Note: the PDK is modified. The flow below ran on ASAP7 with modified .lib files, in which the cells' delays, pin capacitances and power were randomly rescaled. The results are therefore not those of the original ASAP7. The other PDK files (.lef, .gds, wire RC) are unchanged.

<file path="config.mk">
export PLATFORM = asap7
export DESIGN_NAME = mem_port_arbiter
export DESIGN_NICKNAME = d
export VERILOG_FILES = /design/src/rtl/mem_port_arbiter.sv
export SDC_FILE = /design/constraint.sdc
export NUM_CORES = 1
export LEC_CHECK = 0
export BUFFER_PORTS_ARGS = -buffer_cell BUFx4_ASAP7_75t_R
export CAP_MARGIN = 15
export CORE_UTILIZATION = 50
export CORNER = TC
export CTS_CLUSTER_SIZE = 12
export DETAILED_ROUTE_END_ITERATION = 8
export GPL_TIMING_DRIVEN = 0
export PLACE_DENSITY = 0.74
export SYNTH_ARGS = -nofsm -noshare
export SYNTH_HDL_FRONTEND = slang
export SYNTH_SLANG_ARGS = --single-unit
export TC_NLDM_LIB_FILES = /design/modified/asap7sc7p5t_AO_RVT_TT_nldm_211120.lib /design/modified/asap7sc7p5t_INVBUF_RVT_TT_nldm_220122.lib /design/modified/asap7sc7p5t_OA_RVT_TT_nldm_211120.lib /design/modified/asap7sc7p5t_SIMPLE_RVT_TT_nldm_211120.lib /design/modified/asap7sc7p5t_SEQ_RVT_TT_nldm_220123.lib
</file>
<file path="constraint.sdc">
# times in ps, capacitances in fF
create_clock -name clk -period 319 [get_ports clk]
set_clock_uncertainty 20 [all_clocks]
set_input_delay 31.9 -clock clk [delete_from_list [all_inputs] [get_ports clk]]
set_output_delay 31.9 -clock clk [all_outputs]
set_load 2 [all_outputs]
</file>
<file path="src/rtl/mem_port_arbiter.sv">
// Shares one byte-write, word-read memory port between instruction fetch and data access.
// Each store is split into one write beat per byte. Loads and fetches take a single read cycle.
module mem_port_arbiter #(
    parameter int AWIDTH = 32,
    parameter int DWIDTH = 32
) (
    input  logic              clk,
    input  logic              rst,
    input  logic              if_req_i,
    input  logic [AWIDTH-1:0] if_addr_i,
    output logic              if_gnt_o,
    output logic              if_rvalid_o,
    output logic [DWIDTH-1:0] if_rdata_o,
    input  logic              dm_req_i,
    input  logic              dm_we_i,
    input  logic [1:0]        dm_size_i,
    input  logic [AWIDTH-1:0] dm_addr_i,
    input  logic [DWIDTH-1:0] dm_wdata_i,
    output logic              dm_gnt_o,
    output logic              dm_rvalid_o,
    output logic [DWIDTH-1:0] dm_rdata_o,
    output logic [AWIDTH-1:0] mem_addr_o,
    output logic [DWIDTH-1:0] mem_data_o,
    output logic              mem_read_en_o,
    output logic              mem_write_en_o,
    input  logic [DWIDTH-1:0] mem_data_i
);

    typedef enum logic [1:0] {
        IDLE  = 2'd0,
        READ  = 2'd1,
        WRITE = 2'd2,
        RESP  = 2'd3
    } state_e;

    state_e            state_q;
    logic              lastGntDm_q;
    logic              ownerDm_q;
    logic [AWIDTH-1:0] addr_q;
    logic [1:0]        size_q;
    logic [DWIDTH-1:0] wdata_q;
    logic [1:0]        beat_q;

    logic [AWIDTH-1:0] memAddr_q;
    logic [DWIDTH-1:0] memData_q;
    logic              memReadEn_q;
    logic              memWriteEn_q;
    logic              ifRvalid_q;
    logic              dmRvalid_q;
    logic [DWIDTH-1:0] ifRdata_q;
    logic [DWIDTH-1:0] dmRdata_q;

    logic              grantIf;
    logic              grantDm;
    logic              isStore;
    logic [AWIDTH-1:0] reqAddr;
    logic [1:0]        nextBeat;
    logic [1:0]        lastBeat;
    logic [7:0]        nextByte;
    logic [DWIDTH-1:0] readMask;

    // Grants are gated by reset so every output reads zero while reset is held.
    always_comb begin
        grantDm  = rst && (state_q == IDLE) && dm_req_i && (!if_req_i || !lastGntDm_q);
        grantIf  = rst && (state_q == IDLE) && if_req_i && (!dm_req_i || lastGntDm_q);
        isStore  = grantDm && dm_we_i;
        reqAddr  = grantDm ? dm_addr_i : if_addr_i;
        nextBeat = beat_q + 2'd1;
        nextByte = 8'(wdata_q >> {nextBeat, 3'b000});
        lastBeat = 2'd3;
        readMask = '1;
        case (size_q)
            2'b00: begin
                lastBeat = 2'd0;
                readMask = {{(DWIDTH-8){1'b0}}, 8'hFF};
            end
            2'b01: begin
                lastBeat = 2'd1;
                readMask = {{(DWIDTH-16){1'b0}}, 16'hFFFF};
            end
            default: begin
                lastBeat = 2'd3;
                readMask = '1;
            end
        endcase
    end

    always_ff @(posedge clk or negedge rst) begin
        if (!rst) begin
            state_q      <= IDLE;
            lastGntDm_q  <= 1'b0;
            ownerDm_q    <= 1'b0;
            addr_q       <= '0;
            size_q       <= 2'b00;
            wdata_q      <= '0;
            beat_q       <= 2'd0;
            memAddr_q    <= '0;
            memData_q    <= '0;
            memReadEn_q  <= 1'b0;
            memWriteEn_q <= 1'b0;
            ifRvalid_q   <= 1'b0;
            dmRvalid_q   <= 1'b0;
            ifRdata_q    <= '0;
            dmRdata_q    <= '0;
        end else begin
            ifRvalid_q <= 1'b0;
            dmRvalid_q <= 1'b0;
            case (state_q)
                IDLE: begin
                    if (grantDm || grantIf) begin
                        ownerDm_q   <= grantDm;
                        lastGntDm_q <= grantDm;
                        addr_q      <= reqAddr;
                        size_q      <= grantDm ? dm_size_i : 2'b10;
                        wdata_q     <= dm_wdata_i;
                        beat_q      <= 2'd0;
                        memAddr_q   <= reqAddr;
                        if (isStore) begin
                            memWriteEn_q <= 1'b1;
                            memData_q    <= {{(DWIDTH-8){1'b0}}, dm_wdata_i[7:0]};
                            state_q      <= WRITE;
                        end else begin
                            memReadEn_q <= 1'b1;
                            state_q     <= READ;
                        end
                    end
                end
                READ: begin
                    if (ownerDm_q) begin
                        dmRdata_q  <= mem_data_i & readMask;
                        dmRvalid_q <= 1'b1;
                    end else begin
                        ifRdata_q  <= mem_data_i & readMask;
                        ifRvalid_q <= 1'b1;
                    end
                    memReadEn_q <= 1'b0;
                    memAddr_q   <= '0;
                    state_q     <= RESP;
                end
                WRITE: begin
                    if (beat_q == lastBeat) begin
                        memWriteEn_q <= 1'b0;
                        memAddr_q    <= '0;
                        memData_q    <= '0;
                        dmRdata_q    <= '0;
                        dmRvalid_q   <= 1'b1;
                        state_q      <= RESP;
                    end else begin
                        beat_q    <= nextBeat;
                        memAddr_q <= addr_q + {{(AWIDTH-2){1'b0}}, nextBeat};
                        memData_q <= {{(DWIDTH-8){1'b0}}, nextByte};
                    end
                end
                RESP: begin
                    state_q <= IDLE;
                end
                default: begin
                    state_q <= IDLE;
                end
            endcase
        end
    end

    assign if_gnt_o       = grantIf;
    assign dm_gnt_o       = grantDm;
    assign if_rvalid_o    = ifRvalid_q;
    assign dm_rvalid_o    = dmRvalid_q;
    assign if_rdata_o     = ifRdata_q;
    assign dm_rdata_o     = dmRdata_q;
    assign mem_addr_o     = memAddr_q;
    assign mem_data_o     = memData_q;
    assign mem_read_en_o  = memReadEn_q;
    assign mem_write_en_o = memWriteEn_q;

endmodule

</file>
<file path="asap7_excerpts/config.mk">
# Excerpt of asap7/config.mk
# The design's config.mk overrides what is set with ?=.
export DONT_USE_CELLS          = *x1p*_ASAP7* *xp*_ASAP7*
export DONT_USE_CELLS          += SDF* ICG*
export IO_PLACER_H             ?= M4
export IO_PLACER_V             ?= M5
export MIN_ROUTING_LAYER       ?= M2
export MIN_CLK_ROUTING_LAYER   ?= M4
export MAX_ROUTING_LAYER       ?= M7
</file>
<file path="asap7_excerpts/tech.lef">
# Excerpt of asap7/lef/asap7_tech_1x_201209.lef
LAYER M1
  TYPE ROUTING ;
  DIRECTION VERTICAL ;
  PITCH 0.036 ;
  WIDTH 0.018 ;
END M1
LAYER M2
  TYPE ROUTING ;
  DIRECTION HORIZONTAL ;
  WIDTH 0.018 ;
  PITCH 0.045 0.036 ;
END M2
LAYER M3
  TYPE ROUTING ;
  DIRECTION VERTICAL ;
  PITCH 0.036 ;
  WIDTH 0.018 ;
END M3
LAYER M4
  TYPE ROUTING ;
  DIRECTION HORIZONTAL ;
  PITCH 0.048 ;
  WIDTH 0.024 ;
END M4
LAYER M5
  TYPE ROUTING ;
  DIRECTION VERTICAL ;
  PITCH 0.048 ;
  WIDTH 0.024 ;
END M5
LAYER M6
  TYPE ROUTING ;
  DIRECTION HORIZONTAL ;
  PITCH 0.064 ;
  WIDTH 0.032 ;
END M6
LAYER M7
  TYPE ROUTING ;
  DIRECTION VERTICAL ;
  PITCH 0.064 ;
  WIDTH 0.032 ;
  TYPE ROUTING ;
  DIRECTION VERTICAL ;
END M7
# Excerpt of asap7/lef/asap7sc7p5t_28_R_1x_220121a.lef
SITE asap7sc7p5t
  CLASS CORE ;
  SIZE 0.054 BY 0.270 ;
END asap7sc7p5t
</file>
<file path="asap7_excerpts/setRC.tcl">
# Excerpt of asap7/setRC.tcl
# kohm/um and fF/um, for estimates until the routed wires are extracted.
set_layer_rc -layer M2 -resistance 4.62311E-02 -capacitance 1.84542E-01
set_layer_rc -layer M3 -resistance 3.63251E-02 -capacitance 1.53955E-01
set_layer_rc -layer M4 -resistance 2.03083E-02 -capacitance 1.89434E-01
set_layer_rc -layer M5 -resistance 1.93005E-02 -capacitance 1.71593E-01
set_layer_rc -layer M6 -resistance 1.18619E-02 -capacitance 1.76146E-01
set_layer_rc -layer M7 -resistance 1.25311E-02 -capacitance 1.47030E-01
set_wire_rc -signal -resistance 3.23151E-02 -capacitance 1.73323E-01
set_wire_rc -clock -resistance 5.13971E-02 -capacitance 1.44549E-01
</file>
<file path="asap7_excerpts/modified/cells.lib">
/* modified .lib: these are not the original PDK's values */
/* Excerpt of the modified library that the flow read. Cells: for some kinds of gate, the type with
   the most instances after synthesis (run 1). It also covers part of the worst setup path after
   synthesis (run 1). Some of that path's arcs have their delay table, with only the index points
   near the path's slews and loads. Where several tables fit an arc's edges, the slowest sets its
   delay; tables that set no delay on this path are left out. The other tables are samples, cut to
   their first index points. Units and nominal conditions, the same in each file, are given once.
   Everything else is left out. */
/* /design/modified/asap7sc7p5t_AO_RVT_TT_nldm_211120.lib (modified) */
library (asap7sc7p5t_AO_RVT_TT_nldm_211120) {
  delay_model : table_lookup;
  capacitive_load_unit (1,ff);
  leakage_power_unit : "1pW";
  time_unit : "1ps";
  voltage_unit : "1V";
  input_threshold_pct_fall : 50;
  input_threshold_pct_rise : 50;
  nom_voltage : 0.7;
  output_threshold_pct_fall : 50;
  output_threshold_pct_rise : 50;
  slew_lower_threshold_pct_fall : 10;
  slew_lower_threshold_pct_rise : 10;
  slew_upper_threshold_pct_fall : 90;
  slew_upper_threshold_pct_rise : 90;
  lu_table_template (delay_template_7x7_x1) {
    variable_1 : input_net_transition;
    variable_2 : total_output_net_capacitance;
  }
  power_lut_template (power_template_7x7_x1) {
    variable_1 : input_transition_time;
    variable_2 : total_output_net_capacitance;
  }
  cell (AO21x1_ASAP7_75t_R) {
    area : 0.08748;
    leakage_power () {
      value : 115.266;
    }
    pin (Y) {
      direction : output;
      function : "(A1 * A2) + (B)";
      internal_power () {
        related_pin : "B";
        when : "(!A1 * !A2)";
        rise_power (power_template_7x7_x1) {
          index_1 ("5, 10, 20");
          index_2 ("0.72, 1.44, 2.88");
          values ( \
            "0.0768147, 0.0798958, 0.0824182", \
            "0.0736531, 0.0765601, 0.0791753", \
            "0.0705554, 0.0730054, 0.0763055" \
          );
        }
      }
    }
    pin (A1) {
      direction : input;
      capacitance : 0.67835;
    }
    pin (A2) {
      direction : input;
      capacitance : 0.695424;
    }
    pin (B) {
      direction : input;
      capacitance : 0.696299;
    }
  }
  cell (AO221x1_ASAP7_75t_R) {
    area : 0.1458;
    pin (Y) {
      direction : output;
      function : "(A1 * A2) + (B1 * B2) + (C)";
      timing () {
        related_pin : "B1";
        timing_sense : positive_unate;
        timing_type : combinational;
        when : "(A1 * !A2 * B2 * !C)";
        cell_rise (delay_template_7x7_x1) {
          index_1 ("5, 10");
          index_2 ("0.72, 1.44, 2.88");
          values ( \
            "16.8261, 19.5652, 24.2821", \
            "17.8696, 20.6035, 25.3189" \
          );
        }
      }
    }
    pin (A1) {
      direction : input;
      capacitance : 0.57573;
    }
    pin (A2) {
      direction : input;
      capacitance : 0.533879;
    }
    pin (B1) {
      direction : input;
      capacitance : 0.63176;
    }
    pin (B2) {
      direction : input;
      capacitance : 0.591644;
    }
    pin (C) {
      direction : input;
      capacitance : 0.587623;
    }
  }
}
/* /design/modified/asap7sc7p5t_INVBUF_RVT_TT_nldm_220122.lib (modified) */
library (asap7sc7p5t_INVBUF_RVT_TT_nldm_211120) {
  lu_table_template (delay_template_7x7_x1) {
    variable_1 : input_net_transition;
    variable_2 : total_output_net_capacitance;
  }
  power_lut_template (power_template_7x7_x1) {
    variable_1 : input_transition_time;
    variable_2 : total_output_net_capacitance;
  }
  cell (BUFx2_ASAP7_75t_R) {
    area : 0.0729;
    leakage_power () {
      value : 125.512;
    }
    pin (Y) {
      direction : output;
      function : "A";
      timing () {
        related_pin : "A";
        timing_sense : positive_unate;
        timing_type : combinational;
        cell_rise (delay_template_7x7_x1) {
          index_1 ("5, 10, 20");
          index_2 ("1.44, 2.88");
          values ( \
            "8.91233, 10.6572", \
            "9.84786, 11.5561", \
            "11.548, 13.2678" \
          );
        }
      }
    }
    pin (A) {
      direction : input;
      capacitance : 0.512908;
    }
  }
  cell (INVx1_ASAP7_75t_R) {
    area : 0.04374;
    leakage_power () {
      value : 63.4369;
    }
    pin (Y) {
      direction : output;
      function : "!A";
      timing () {
        related_pin : "A";
        timing_sense : negative_unate;
        timing_type : combinational;
        cell_rise (delay_template_7x7_x1) {
          index_1 ("5, 10");
          index_2 ("0.72, 1.44");
          values ( \
            "4.42058, 6.2984", \
            "5.56759, 7.43418" \
          );
        }
      }
      internal_power () {
        related_pin : "A";
        rise_power (power_template_7x7_x1) {
          index_1 ("5, 10");
          index_2 ("0.72, 1.44");
          values ( \
            "0.0887505, 0.0910726", \
            "0.084853, 0.0870437" \
          );
        }
      }
    }
    pin (A) {
      direction : input;
      capacitance : 0.613729;
    }
  }
}
/* /design/modified/asap7sc7p5t_OA_RVT_TT_nldm_211120.lib (modified) */
library (asap7sc7p5t_OA_RVT_TT_nldm_211120) {
  lu_table_template (delay_template_7x7_x1) {
    variable_1 : input_net_transition;
    variable_2 : total_output_net_capacitance;
  }
  cell (OA21x2_ASAP7_75t_R) {
    area : 0.10206;
    leakage_power () {
      value : 193.826;
    }
    pin (Y) {
      direction : output;
      function : "(A1 * B) + (A2 * B)";
      timing () {
        related_pin : "A1";
        timing_sense : positive_unate;
        timing_type : combinational;
        cell_rise (delay_template_7x7_x1) {
          index_1 ("5, 10");
          index_2 ("1.44, 2.88, 5.76");
          values ( \
            "14.9348, 17.546, 22.0782", \
            "16.0116, 18.6211, 23.1477" \
          );
        }
      }
    }
    pin (A1) {
      direction : input;
      capacitance : 0.587965;
    }
    pin (A2) {
      direction : input;
      capacitance : 0.619984;
    }
    pin (B) {
      direction : input;
      capacitance : 0.607013;
    }
  }
}
/* /design/modified/asap7sc7p5t_SIMPLE_RVT_TT_nldm_211120.lib (modified) */
library (asap7sc7p5t_SIMPLE_RVT_TT_nldm_211120) {
  lu_table_template (delay_template_7x7_x1) {
    variable_1 : input_net_transition;
    variable_2 : total_output_net_capacitance;
  }
  cell (AND3x1_ASAP7_75t_R) {
    area : 0.08748;
    leakage_power () {
      value : 92.6992;
    }
    pin (Y) {
      direction : output;
      function : "(A * B * C)";
      timing () {
        related_pin : "A";
        timing_sense : positive_unate;
        timing_type : combinational;
        cell_rise (delay_template_7x7_x1) {
          index_1 ("5, 10");
          index_2 ("0.72, 1.44");
          values ( \
            "17.0845, 20.0348", \
            "18.0952, 21.0824" \
          );
        }
      }
    }
    pin (A) {
      direction : input;
      capacitance : 0.62514;
    }
    pin (B) {
      direction : input;
      capacitance : 0.586196;
    }
    pin (C) {
      direction : input;
      capacitance : 0.585427;
    }
  }
  cell (NAND2x1_ASAP7_75t_R) {
    area : 0.08748;
    leakage_power () {
      value : 152.363;
    }
    pin (Y) {
      direction : output;
      function : "(!A) + (!B)";
      timing () {
        related_pin : "A";
        timing_sense : negative_unate;
        timing_type : combinational;
        cell_rise (delay_template_7x7_x1) {
          index_1 ("5, 10");
          index_2 ("0.72, 1.44");
          values ( \
            "9.44316, 12.1406", \
            "11.0042, 13.7901" \
          );
        }
      }
    }
    pin (A) {
      direction : input;
      capacitance : 1.23773;
    }
    pin (B) {
      direction : input;
      capacitance : 1.23791;
    }
  }
  cell (NOR2x1_ASAP7_75t_R) {
    area : 0.08748;
    leakage_power () {
      value : 95.1928;
    }
    pin (Y) {
      direction : output;
      function : "(!A * !B)";
      timing () {
        related_pin : "A";
        timing_sense : negative_unate;
        timing_type : combinational;
        cell_rise (delay_template_7x7_x1) {
          index_1 ("5, 10");
          index_2 ("0.72, 1.44");
          values ( \
            "7.21701, 9.39869", \
            "8.38622, 10.5851" \
          );
        }
      }
    }
    pin (A) {
      direction : input;
      capacitance : 1.16158;
    }
    pin (B) {
      direction : input;
      capacitance : 1.17993;
    }
  }
  cell (OR3x1_ASAP7_75t_R) {
    area : 0.08748;
    leakage_power () {
      value : 133.362;
    }
    pin (Y) {
      direction : output;
      function : "(A) + (B) + (C)";
      timing () {
        related_pin : "A";
        timing_sense : positive_unate;
        timing_type : combinational;
        cell_fall (delay_template_7x7_x1) {
          index_1 ("20, 40");
          index_2 ("2.88, 5.76");
          values ( \
            "24.6687, 31.1635", \
            "28.2076, 34.6848" \
          );
        }
      }
    }
    pin (A) {
      direction : input;
      capacitance : 0.63883;
    }
    pin (B) {
      direction : input;
      capacitance : 0.597307;
    }
    pin (C) {
      direction : input;
      capacitance : 0.597616;
    }
  }
  cell (TIEHIx1_ASAP7_75t_R) {
    area : 0.04374;
    leakage_power () {
      value : 1.25387;
    }
    pin (H) {
      direction : output;
      function : "1";
    }
  }
  cell (XOR2x2_ASAP7_75t_R) {
    area : 0.16038;
    leakage_power () {
      value : 291.94;
    }
    pin (Y) {
      direction : output;
      function : "(A * !B) + (!A * B)";
      timing () {
        related_pin : "B";
        timing_sense : negative_unate;
        timing_type : combinational;
        when : "A";
        cell_rise (delay_template_7x7_x1) {
          index_1 ("10, 20, 40");
          index_2 ("1.44, 2.88");
          values ( \
            "19.1939, 21.3167", \
            "21.1341, 23.2565", \
            "24.4248, 26.5841" \
          );
        }
      }
    }
    pin (A) {
      direction : input;
      capacitance : 0.920837;
    }
    pin (B) {
      direction : input;
      capacitance : 0.972031;
    }
  }
}
/* /design/modified/asap7sc7p5t_SEQ_RVT_TT_nldm_220123.lib (modified) */
library (asap7sc7p5t_SEQ_RVT_TT_nldm_220123) {
  lu_table_template (delay_template_7x7) {
    variable_1 : input_net_transition;
    variable_2 : total_output_net_capacitance;
  }
  power_lut_template (passive_power_template_7x1) {
    variable_1 : input_transition_time;
  }
  cell (DFFASRHQNx1_ASAP7_75t_R) {
    area : 0.37908;
    leakage_power () {
      value : 444.375;
    }
    pin (QN) {
      direction : output;
      function : "IQN";
      timing () {
        related_pin : "CLK";
        timing_sense : non_unate;
        timing_type : rising_edge;
        cell_fall (delay_template_7x7) {
          index_1 ("5, 10, 20");
          index_2 ("2.88, 5.76, 11.52");
          values ( \
            "47.0513, 56.4517, 71.582", \
            "48.2618, 57.6621, 72.7958", \
            "50.6143, 60.0164, 75.1513" \
          );
        }
      }
    }
    pin (CLK) {
      direction : input;
      capacitance : 0.573995;
      internal_power () {
        when : "(!D * !RESETN * !SETN * !QN)";
        rise_power (passive_power_template_7x1) {
          index_1 ("5, 10, 20");
          values ( \
            "0.224292, 0.221851, 0.217752" \
          );
        }
      }
    }
    pin (D) {
      direction : input;
      capacitance : 0.696482;
    }
    pin (RESETN) {
      direction : input;
      capacitance : 0.91734;
    }
    pin (SETN) {
      direction : input;
      capacitance : 1.33852;
    }
    ff (IQN,IQNN) {
      clear : "!SETN";
      clocked_on : "CLK";
      next_state : "!D";
      preset : "!RESETN";
    }
  }
}
</file>
The following results are with the modified .lib, not the original.
======== Cells and area after synthesis (run 1), for the excerpt's cell types ========
cells by type
  cell              number  area (um2)
  DFFASRHQNx1       179     67.855
  INVx1             164     7.173
  AO21x1            102     8.923
  BUFx2             87      6.342
  NAND2x1           60      5.249
  AND3x1            44      3.849
  OA21x2            43      4.389
  OR3x1             39      3.412
  NOR2x1            20      1.750
  XOR2x2            19      3.047
  AO221x1           14      2.041
  TIEHIx1           1       0.044
  other types (22)  229     26.171
  total             1001    140.245

======== Slew, load and delay along the worst setup path after synthesis (run 1) ========
No wires, ideal clock.
launch
  path kind ............................... register to register
  clock arrival at the launching flip-flop .. 0.0 ps
arcs
  cell         timing arc  transitions   input slew (ps)  fanout  output load (fF)  cell delay (ps)
  DFFASRHQNx1  CLK -> QN   rise -> fall  0.0              5       4.24              50.3
  OR3x1        A -> Y      fall -> fall  32.8             5       2.91              27.0
  OR4x1        D -> Y      fall -> fall  16.7             4       2.28              29.5
  OR4x1        D -> Y      fall -> fall  15.7             6       4.38              34.7
  OR4x1        C -> Y      fall -> fall  24.1             1       0.96              26.0
  XOR2x2       B -> Y      fall -> rise  10.0             1       0.63              18.0
  AO221x1      B1 -> Y     rise -> rise  5.2              1       0.70              16.8
at the end point
  arrival ................................. 202.3 ps
  data required time ...................... 285.7 ps
  path slack .............................. 83.4 ps

The following results are with the modified .lib, not the original.
==> out/results.ini, run 1 <==
[synth]
ys_seq_area_share_pct = 48.4
synth_warnings = 1
avgSynthCellArea_um2 = 0.140
synthCells = 1001
synth-seq-cells = 179
synth_area_um2 = 140
yosys_most_used_dff = DFFASRHQNx1
synthArstFlopShare_pct = 100
yosys.cell_types.count = 34

[detailed_routing]
top_layer_used = M5
vias = 11600
ant_nets = 0
drtIter0Drc = 277
m3_length_um = 1740
firstDrtPassIters = 4
drcViolationCount = 0
wl_m2_um = 1250
wl_per_cell_um = 2.11
viasPerCell = 6.73
dr_wl_m4_um = 487
routed_wl_um = 3630

[setup_path]
crit_fanout = 10
end_kind = output port
cp_slowest_stage_delay_ps = 37
cp_common_cell = BUFx4f
startpoint_type = register
worstPathArrival_ps = 214
crit_path_cell_trace = BUFx3, NAND3x1, AO211x2, BUFx4f, INVx2, BUFx4f, BUFx6f, BUFx4
crit_slowest_cell = DFFASRHQNx1
cp_top_family = buffers and inverters
crit_required_ps = 267
critPathKind = reg2out
crit_buf_inv = 6

[die]
io_pins = 269
initial_core_util_pct = 51.0
num_rows = 61
die_y_um = 18.7
dieArea_um2 = 351
die_w_um = 18.7
coreArea_um2 = 275

[sta]
finalSetupViolCount = 0
slew-limit-headroom_pct = 32.9
fmax_ghz = 3.76
period_minus_slack_ps = 266
slew_violations = 0
finalCritPeriodShare_pct = 83.3
final.setup.worst_slack_ps = 53.2
hold_violations = 1
worst_pin_slew_ps = 215
hold-worst-slack_ps = -0.311
rsz0062_at_grt = no

[clock_network]
clkSinkCount = 179
clk_pin_slew_ps = 11
htree_levels = 4
cts_inserted_buffers = 17
insertion_delay_ps = 45
max-clock-path-buffers = 2
cts_root_buf = BUFx4
cts_setup_buffers = 0
cts_tree = built

[cells_and_area]
fillers = 1474
area_growth_pct = 37.7
insertedDiodeCount = 0
mostFrequentLayoutCells = 245 x BUFx4, 206 x BUFx2, 179 x DFFASRHQNx1, 179 x TIEHIx1, 164 x INVx1
final_nets = 1721
layout-drive-gt1-share_pct = 41.3
layout_commonest_cell = BUFx4

[global_route]
grt.total_usage_pct = 12.4
grt_overflow_total = 0
grt_max_degree = 86
grt_pass1_wl_um = 5520
grt_pass1_vias = 10600

[place]
place.gp.congestion = 0.575
io_buffers = 244
dp_hpwl_um = 2700
place_worst_setup_slack_ps = 53.7

[outcome]
violations = hold timing
status = finished, violations left

[pwr]
power_density_mw_per_mm2 = 20700
vdd_drop_max_uv = 10200
p_leak_nw = 163
power_mw = 4.00

[min_path]
hold_class = in2reg

[flow_run]
cap_violations = 0

==> final timing paths <==
kind                                       startpoint                    endpoint  slack [ps]  cells past startpoint
hold reg to reg            dm_rdata_o[28]$_DFFE_PN0P_  dm_rdata_o[28]$_DFFE_PN0P_          18                      1
setup reg to reg                addr_q[6]$_DFFE_PN0P_  mem_addr_o[31]$_DFFE_PN0P_          61                      6
setup / recovery               state_q[0]$_DFFE_PN0P_                    dm_gnt_o          53                      8
min in group asynchronous                         rst      addr_q[15]$_DFFE_PN0P_           5                      5
max in group asynchronous                         rst   mem_data_o[1]$_DFFE_PN0P_         184                      6
hold / removal                          dm_addr_i[20]      addr_q[20]$_DFFE_PN0P_        -0.3                      4
==> per-stage QoR <==
stage               util [%]  instances  instance area [µm²]  setup TNS, ps
floorplan                  -       1202                  149              0
global placement        64.6       1568                  177          -2648
detailed placement      64.9       1570                  178              0
CTS                     69.7       1702                  192              0
global route            70.2       1721                  193              0
finish                  70.2       1721                  193              0
==> cell usage after synthesis (2+ instances only) <==
library cell	n	area, µm²
OAI22x1	9	1.31
AND4x1	8	0.816
BUFx3	4	0.350
NOR2x1	20	1.75
OAI21x1	35	4.08
AO32x1	4	0.467
OA21x2	43	4.39
AND3x1	44	3.85
DFFASRHQNx1	179	67.9
NAND2x1	60	5.25
INVx2	2	0.117
BUFx2	87	6.34
OR4x1	31	3.16
AO221x1	14	2.04
AO21x1	102	8.92
BUFx6f	4	0.583
OR3x1	39	3.41
AOI21x1	13	1.52
OA211x2	37	4.32
AO222x2	4	0.700
XOR2x2	19	3.05
AND2x2	35	3.06
XNOR2x2	15	2.41
INVx1	164	7.17
OR2x2	7	0.612
OA22x2	3	0.437
BUFx4f	2	0.233
OR5x1	11	1.28
==> registers in the layout, summed over array words and instances (netlist names) <==
signal,cells
addr_q,32
beat_q,2
dm_rdata_o,32
dm_rvalid_o,1
if_rdata_o,32
if_rvalid_o,1
mem_addr_o,32
mem_data_o,8
mem_read_en_o,1
mem_write_en_o,1
ownerDm_q,1
size_q,2
state_q,2
wdata_q,32
==> cells by family (layout without fill, tap and decap cells) <==
logic type,after synthesis,in the layout,share of synthesized area (%)
compound gates,267,267,20.5
buf+inv,263,660,10.6
simple gates,256,256,16.7
flops,179,179,48.4
xor+xnor,34,34,3.89
other cells,2,203,0.0624
==> worst register-to-register path, delay by kind of cell, from the launching register on <==
kind	cells	stage delay [ps]
AND/OR/NAND/NOR	4	134
AO/OA/AOI/OAI	1	18
flip-flops	1	54
XOR/XNOR	1	19
==> report_power, final <==
part           switching, mW  internal (mW)  leakage (nW)
sequential             0.216          0.950          47.9
combinational           1.34          0.982           108
clock                  0.324          0.197          7.71
==> cell type report <==
type,instances,area [µm²],area share (%)
Buffer,97,7.51,3.89
Clock buffer,19,3.66,1.90
Clock inverter,13,2.35,1.22
Inverter,166,7.29,3.78
Multi-Input combinational cell,557,57.5,29.8
Sequential cell,179,67.9,35.1
Tap cell,122,3.56,1.84
Tie cell,203,8.88,4.60
Timing Repair Buffer,365,34.5,17.8
==> repair_timing <==
item | CTS | global route
endpoints found under the setup margin | 0 | 0
hold buffers | 100 | 19
endpoints found under the hold margin | 134 | 22
gates resized for setup | 0 | 0
==> per-layer routing <==
layer,up-vias,GRT usage [%]
M7,-,0
M3,906,25.2
M2,6241,28.8
M5,0,3.09
M1,4278,-
M4,165,4.12
M6,0,0
No activity file was read; power rests on OpenSTA's default activity.
==> run 2, diff against run 1 <==
--- a/config.mk
+++ b/config.mk
@@ -5,6 +5,7 @@
 export SDC_FILE = /design/constraint.sdc
 export NUM_CORES = 1
 export LEC_CHECK = 0
+export ABC_AREA = 1
 export BUFFER_PORTS_ARGS = -buffer_cell BUFx4_ASAP7_75t_R
 export CAP_MARGIN = 15
 export CORE_UTILIZATION = 50
@@ -12,7 +13,7 @@
 export CTS_CLUSTER_SIZE = 12
 export DETAILED_ROUTE_END_ITERATION = 8
 export GPL_TIMING_DRIVEN = 0
-export PLACE_DENSITY = 0.74
+export PLACE_DENSITY = 0.77
 export SYNTH_ARGS = -nofsm -noshare
 export SYNTH_HDL_FRONTEND = slang
 export SYNTH_SLANG_ARGS = --single-unit
==> constraint.sdc (replaced) <==
# times in ps, capacitances in fF
create_clock -name clk -period 220 [get_ports clk]
set_clock_uncertainty 20 [all_clocks]
set_input_delay 22 -clock clk [delete_from_list [all_inputs] [get_ports clk]]
set_output_delay 22 -clock clk [all_outputs]
set_load 2 [all_outputs]
The following results are with the modified .lib, not the original.
==> out/results.ini, run 2 <==
[synth]
synth_area_um2 = 148  ; +5.5%
synth_common_cells = 195 x AO21x1, 179 x DFFASRHQNx1, 178 x INVx1
synth_warnings = 1  ; unchanged
synth-seq-cells = 179  ; unchanged
synth_top_cell_area_share_pct = 45.9  ; -2.5 points
yosys_most_used_dff = DFFASRHQNx1
synth.most_common_cell = AO21x1
yosysTopAreaCell = DFFASRHQNx1
synth_area_leaders = DFFASRHQNx1 46%, AO21x1 12%, INVx1 5.3%
synthArstFlopShare_pct = 100  ; unchanged
avgSynthCellArea_um2 = 0.131  ; -6.3%
yosys.cell_types.count = 37  ; +8.8%
ys_seq_area_share_pct = 45.9  ; -2.5 points
synthCells = 1127  ; +13%

[clock_network]
cts_tree = built
cts_inserted_buffers = 17  ; unchanged
cts_root_buf = BUFx4
insertion_delay_ps = 43  ; -2 ps
max-clock-path-buffers = 2  ; unchanged
clkSinkCount = 179  ; unchanged
clk_pin_slew_ps = 13  ; about the same
htree_levels = 4  ; unchanged

[sta]
slew-limit-headroom_pct = 42.3  ; +9.4 points
hold_violations = 0  ; -1
finalSetupViolCount = 0  ; unchanged
fmax_ghz = 4.57
slew_violations = 0  ; unchanged
rsz0062_at_grt = yes
period_minus_slack_ps = 219
finalCritPeriodShare_pct = 99.4
worst_pin_slew_ps = 185  ; -30.0 ps

[flow_run]
cap_violations = 0  ; unchanged

[setup_path]
critPathKind = reg2reg
r2r_end = mem_addr_o[23]$_DFFE_PN0P_
cp-startpoint = addr_q[5]$_DFFE_PN0P_
crit_required_ps = 227  ; -40 ps
crit_fanout = 5  ; -5
r2r_start = addr_q[5]$_DFFE_PN0P_
startpoint_type = register
critPathCapture = mem_addr_o[23]$_DFFE_PN0P_
worstPathArrival_ps = 226  ; +12 ps
reg2regPathDepth = 8  ; +2
regToRegSetupSlack_ps = 1  ; -60 ps
end_kind = register

[die]
dieArea_um2 = 369  ; +4.9%
io_pins = 269  ; unchanged
die_w_um = 19.2  ; +2.4%
initial_core_util_pct = 50.6  ; -0.38 points
num_rows = 63  ; +3.3%
coreArea_um2 = 292  ; +6.3%
die_y_um = 19.2  ; +2.4%

[global_route]
grt_overflow_total = 0  ; unchanged
grt_pass1_vias = 12400  ; +17%
grt_max_degree = 67  ; -22%
grt.total_usage_pct = 13.7  ; +1.3 points
grt_pass1_wl_um = 6400  ; +16%

[detailed_routing]
routed_wl_um = 4190  ; +15%
dr_wl_m4_um = 613  ; +26%
drtIter0Drc = 276  ; -0.36%
ant_nets = 0  ; unchanged
drcViolationCount = 0  ; unchanged
wl_per_cell_um = 2.10  ; -0.68%
wl_m2_um = 1370  ; +9.3%
viasPerCell = 6.59  ; -2.1%
firstDrtPassIters = 4  ; unchanged
vias = 13200  ; +14%
m3_length_um = 2040  ; +17%

[place]
place.gp.congestion = 0.614  ; +6.8%
dp_hpwl_um = 3010  ; +12%
io_buffers = 244  ; unchanged
dp.cells = 1700  ; +8.3%

[pwr]
power_frac_comb_pct = 60.6  ; +2.7 points
netSwitchingPower_mw = 2.82  ; +50%
switching_share_pct = 47.6  ; +0.72 points
p_leak_nw = 178  ; +9.0%
vdd_drop_max_uv = 10900  ; +7.2%
seqPwrFrac_pct = 27.1  ; -2.0 points
power.internal_mw = 3.11  ; +46%
p_clk_share_pct = 12.3  ; -0.7 points
power_density_mw_per_mm2 = 27800  ; +34%

[min_path]
hold_class = in2reg

[cells_and_area]
layout_commonest_cell = BUFx2
layout-drive-gt1-share_pct = 42.4  ; +1.2 points
insertedDiodeCount = 0  ; unchanged
final_core_util_pct = 73.0  ; +2.8 points
mostFrequentLayoutCells = 293 x BUFx2, 245 x BUFx4, 195 x AO21x1
area_growth_pct = 44.1
final_nets = 1994  ; +16%
finalNonFillerCells = 1997  ; +16%

[outcome]
status = finished, final reports clean

run 2: what timing repair did:
| action | CTS | global route |
|---|---|---|
| gates resized for setup | 15 | 21 |
| pin swaps | 6 | 8 |
| hold buffers | 232 | 3 |
| hold endpoints to repair | 202 | 3 |
| endpoints found under the setup margin | 126 | 86 |
| setup buffers | 17 | 18 |
run 2: kinds of logic after synthesis:
logic type                 share of synthesized area, %
adders and majority gates                        0.0887
DFF                                                45.9
AOI/OAI and AO/OA                                  20.4
xor gates and xnor gates                           1.88
other                                            0.0591
and+or+nand+nor                                    21.4
buffers and inverters                              10.4
run 2: worst min-delay path by stage:
stage / slack [ps] / endpoint / cells past startpoint / startpoint
2_1_floorplan: -13 / addr_q[0]$_DFFE_PN0P_ / 0 / rst
3_3_place_gp: 20 / mem_addr_o[9]$_DFFE_PN0P_ / 1 / mem_addr_o[9]$_DFFE_PN0P_
3_5_place_dp: 11 / mem_addr_o[18]$_DFFE_PN0P_ / 1 / rst
4_1_cts: 0.08 / wdata_q[27]$_DFFE_PN0P_ / 5 / dm_wdata_i[27]
5_1_grt: 0.2 / wdata_q[22]$_DFFE_PN0P_ / 5 / dm_wdata_i[22]
6_report: 0.6 / wdata_q[22]$_DFFE_PN0P_ / 5 / dm_wdata_i[22]
run 2: area by class of cell:
cell class	count	area [µm²]
inverters	188	8.47
tie cells	203	8.88
flip-flops and latches	179	67.9
plain buffers	81	6.87
repair buffers	516	46.2
clock inverters	11	2.46
fillers	1497	78.8
well taps	126	3.67
multi-input cells	673	65.2
clock buffers	20	3.69
run 2: through the flow:
step / TNS (ps) / instance area (µm²) / power (mW) / hold slack (ps) / worst slack [ps]
after floorplan: 0 / 157 / 4.14 / -12.8 / 5.55
after global placement: -12765 / 185 / 4.90 / 20.3 / -124
after detailed placement: -3921 / 186 / 4.94 / 11.2 / -47.5
after CTS: 0 / 211 / 5.81 / 0.0792 / 0.544
after global routing: -2.66 / 213 / 6.13 / 0.169 / -1.08
final: 0 / 213 / 5.93 / 0.602 / 1.28
run 2: metal layers:
layer / GRT usage, % / part of all wire [%] / up-vias
M3: 28.5 / 49 / 1166
M4: 4.20 / 15 / 174
M1: - / - / 4871
M6: 0 / 0 / 0
M7: 0 / 0 / -
M2: 31.0 / 33 / 6954
M5: 3.76 / 3.9 / 0
run 2: power groups by stage:
stage | Clock (mW) | Sequential [mW] | Combinational (mW)
final | 0.732 | 1.60 | 3.59
after global routing | 0.759 | 1.62 | 3.75
after CTS | 0.732 | 1.61 | 3.47
after detailed placement | 0 | 1.63 | 3.31
after global placement | 0 | 1.63 | 3.27
after floorplan | 0 | 1.59 | 2.55
run 2: critical path, stage by stage (launching register included):
cell and delay, ps:
DFFASRHQNx1 52, OR2x2 19, OR2x2 13, OR2x2 16, OR4x2 34, NOR2x1 13, XOR2x1 13, AOI21x1 12
NOR2x2 8
==> run 3, diff against run 2 <==
==> constraint.sdc (replaced) <==
# times in ps, capacitances in fF
create_clock -name clk -period 220 [get_ports clk]
set_clock_uncertainty 20 [all_clocks]
set_input_delay 22 -clock clk [delete_from_list [all_inputs] [get_ports clk]]
set_output_delay 22 -clock clk [all_outputs]
set_load 0.5 [all_outputs]
The following results are with the modified .lib, not the original.
==> out/results.ini, run 3 (same netlist as run 2, synthesis figures left out) <==
[detailed_routing]
ant_nets = 0  ; unchanged
firstDrtPassIters = 4  ; unchanged
vias = 13200  ; +0.099%
top_layer_used = M5
dr_wl_m4_um = 629  ; +2.6%
viasPerCell = 6.59  ; about the same
wl_per_cell_um = 2.10  ; +0.21%
wl_m2_um = 1360  ; -0.95%
drcViolationCount = 0  ; unchanged
routed_wl_um = 4200  ; +0.36%
m3_length_um = 2050  ; +0.64%
drtIter0Drc = 283  ; +2.5%

[sta]
hold_violations = 0  ; unchanged
worst_pin_slew_ps = 185  ; +0.540 ps
period_minus_slack_ps = 219  ; +0.529 ps
setup_tns_ps = 0  ; unchanged
finalSetupViolCount = 0  ; unchanged
fmax_ghz = 4.56  ; -0.24%
hold-worst-slack_ps = 0.519  ; -0.0829 ps
slew-limit-headroom_pct = 42.1  ; -0.17 points
finalCritPeriodShare_pct = 99.7  ; +0.24 points
slew_violations = 0  ; unchanged

[cells_and_area]
final_core_util_pct = 73.1  ; +0.12 points
mostFrequentLayoutCells = 293 x BUFx2, 246 x BUFx4, 195 x AO21x1
area_growth_pct = 44.4
fillers = 1490  ; -0.47%
layout_commonest_cell = BUFx2
insertedDiodeCount = 0  ; unchanged
layout-drive-gt1-share_pct = 42.5  ; +0.092 points
final_nets = 1997  ; +0.15%
final_area_um2 = 214  ; +0.16%

[global_route]
grt.total_usage_pct = 13.8  ; about the same
grt_overflow_total = 0  ; unchanged
grt_max_degree = 67  ; unchanged
grt_pass1_wl_um = 6400  ; about the same
grt_pass1_vias = 12400  ; -0.0081%

[die]
num_rows = 63  ; unchanged
io_pins = 269  ; unchanged
dieArea_um2 = 369  ; unchanged
initial_core_util_pct = 50.6  ; unchanged
coreArea_um2 = 292  ; unchanged
die_y_um = 19.2  ; unchanged
die_w_um = 19.2  ; unchanged

[flow_run]
cap_violations = 0  ; unchanged

[clock_network]
cts_tree = built
insertion_delay_ps = 44  ; about the same
cts_inserted_buffers = 17  ; unchanged
cts_root_buf = BUFx4
max-clock-path-buffers = 2  ; unchanged
clk_pin_slew_ps = 12  ; about the same
clkSinkCount = 179  ; unchanged
htree_levels = 4  ; unchanged

[setup_path]
crit_slowest_cell = DFFASRHQNx1
crit_required_ps = 178  ; -49 ps
end_kind = output port
crit_fanout = 28  ; +23
crit_path_cell_trace = INVx2, OR3x2, NOR2x2, BUFx10, BUFx4
startpoint_type = register
cp_slowest_stage_delay_ps = 43  ; -9 ps
worstPathArrival_ps = 177  ; -49 ps
critPathKind = reg2out

[place]
placed_area_um2 = 186  ; unchanged
dp_hpwl_um = 3010  ; unchanged
place.gp.congestion = 0.614  ; unchanged
io_buffers = 244  ; unchanged

[min_path]
hold_class = in2reg

[pwr]
p_leak_nw = 178  ; +0.30%
power_density_mw_per_mm2 = 27100  ; -2.6%
vdd_drop_max_uv = 11700  ; +7.1%

[outcome]
status = finished, final reports clean

==> run 3: cell count changes in the layout (fill, tap and decap cells not counted) <==
cell    previous run  this run
BUFx10            16        17
BUFx3             42        44
BUFx4            245       246
BUFx4f             6         5
BUFx6f            12        11
MAJx2              0         1
==> run 3: final cells by class <==
type                            count  area [µm²]  share of cell area [%]
Inverter                          188        8.47                    3.97
Clock buffer                       20        3.69                    1.73
Multi-Input combinational cell    674        65.3                    30.6
Timing Repair Buffer              518        46.3                    21.7
Buffer                             81        6.93                    3.24
Tie cell                          203        8.88                    4.16
Clock inverter                     11        2.46                    1.15
Tap cell                          126        3.67                    1.72
Sequential cell                   179        67.9                    31.8
==> run 3: worst max-delay path: cells and delay by family (launching register included) <==
kind / cells / cell delay, ps
AND/OR/NAND/NOR: 2 / 39
buffers and inverters: 3 / 40
flip-flops: 1 / 43
==> run 3: path summary, 6_finish.rpt <==
check / end / slack, ps / cells after the start / from
max in group asynchronous: if_rdata_o[17]$_DFFE_PN0P_ / 62 / 6 / rst
min in group asynchronous: addr_q[9]$_DFFE_PN0P_ / 3 / 6 / rst
worst min register to register: mem_addr_o[10]$_DFFE_PN0P_ / 20 / 1 / mem_addr_o[10]$_DFFE_PN0P_
worst min-delay path: wdata_q[22]$_DFFE_PN0P_ / 0.5 / 5 / dm_wdata_i[22]
worst max-delay path: dm_gnt_o / 0.8 / 5 / state_q[0]$_DFFE_PN0P_
worst max register to register: mem_addr_o[8]$_DFFE_PN0P_ / 2 / 9 / state_q[0]$_DFFE_PN0P_
==> run 3: layer usage <==
metal  vias up  GRT usage, %
M7           -             0
M2        6920          31.0
M3        1202          28.5
M5           0          3.76
M6           0             0
M1        4880             -
M4         176          4.20
==> run 3: report_power, final <==
group | leakage [nW] | internal [mW] | switching [mW]
clock | 7.09 | 0.279 | 0.452
sequential | 46.4 | 1.33 | 0.278
combinational | 125 | 1.50 | 1.94
total | 178 | 3.11 | 2.67
==> run 3: timing repair <==
action                                 in CTS  in global routing
setup endpoints to repair                 126                 87
setup buffers                              15                 22
gates resized for setup                    15                 21
hold buffers                              232                  3
endpoints found under the hold margin     202                  3
pin swaps                                   5                  9
cloned                                      0                  1
==> run 3: stage by stage <==
step                std cells  total power [mW]  setup slack [ps]
floorplan                1328              3.98              5.55
detailed placement       1700              4.79             -47.5
finish                   2000              5.78             0.752
CTS                      1977              5.65             0.274
global route             2000              5.99             -2.16
global placement         1698              4.74              -124
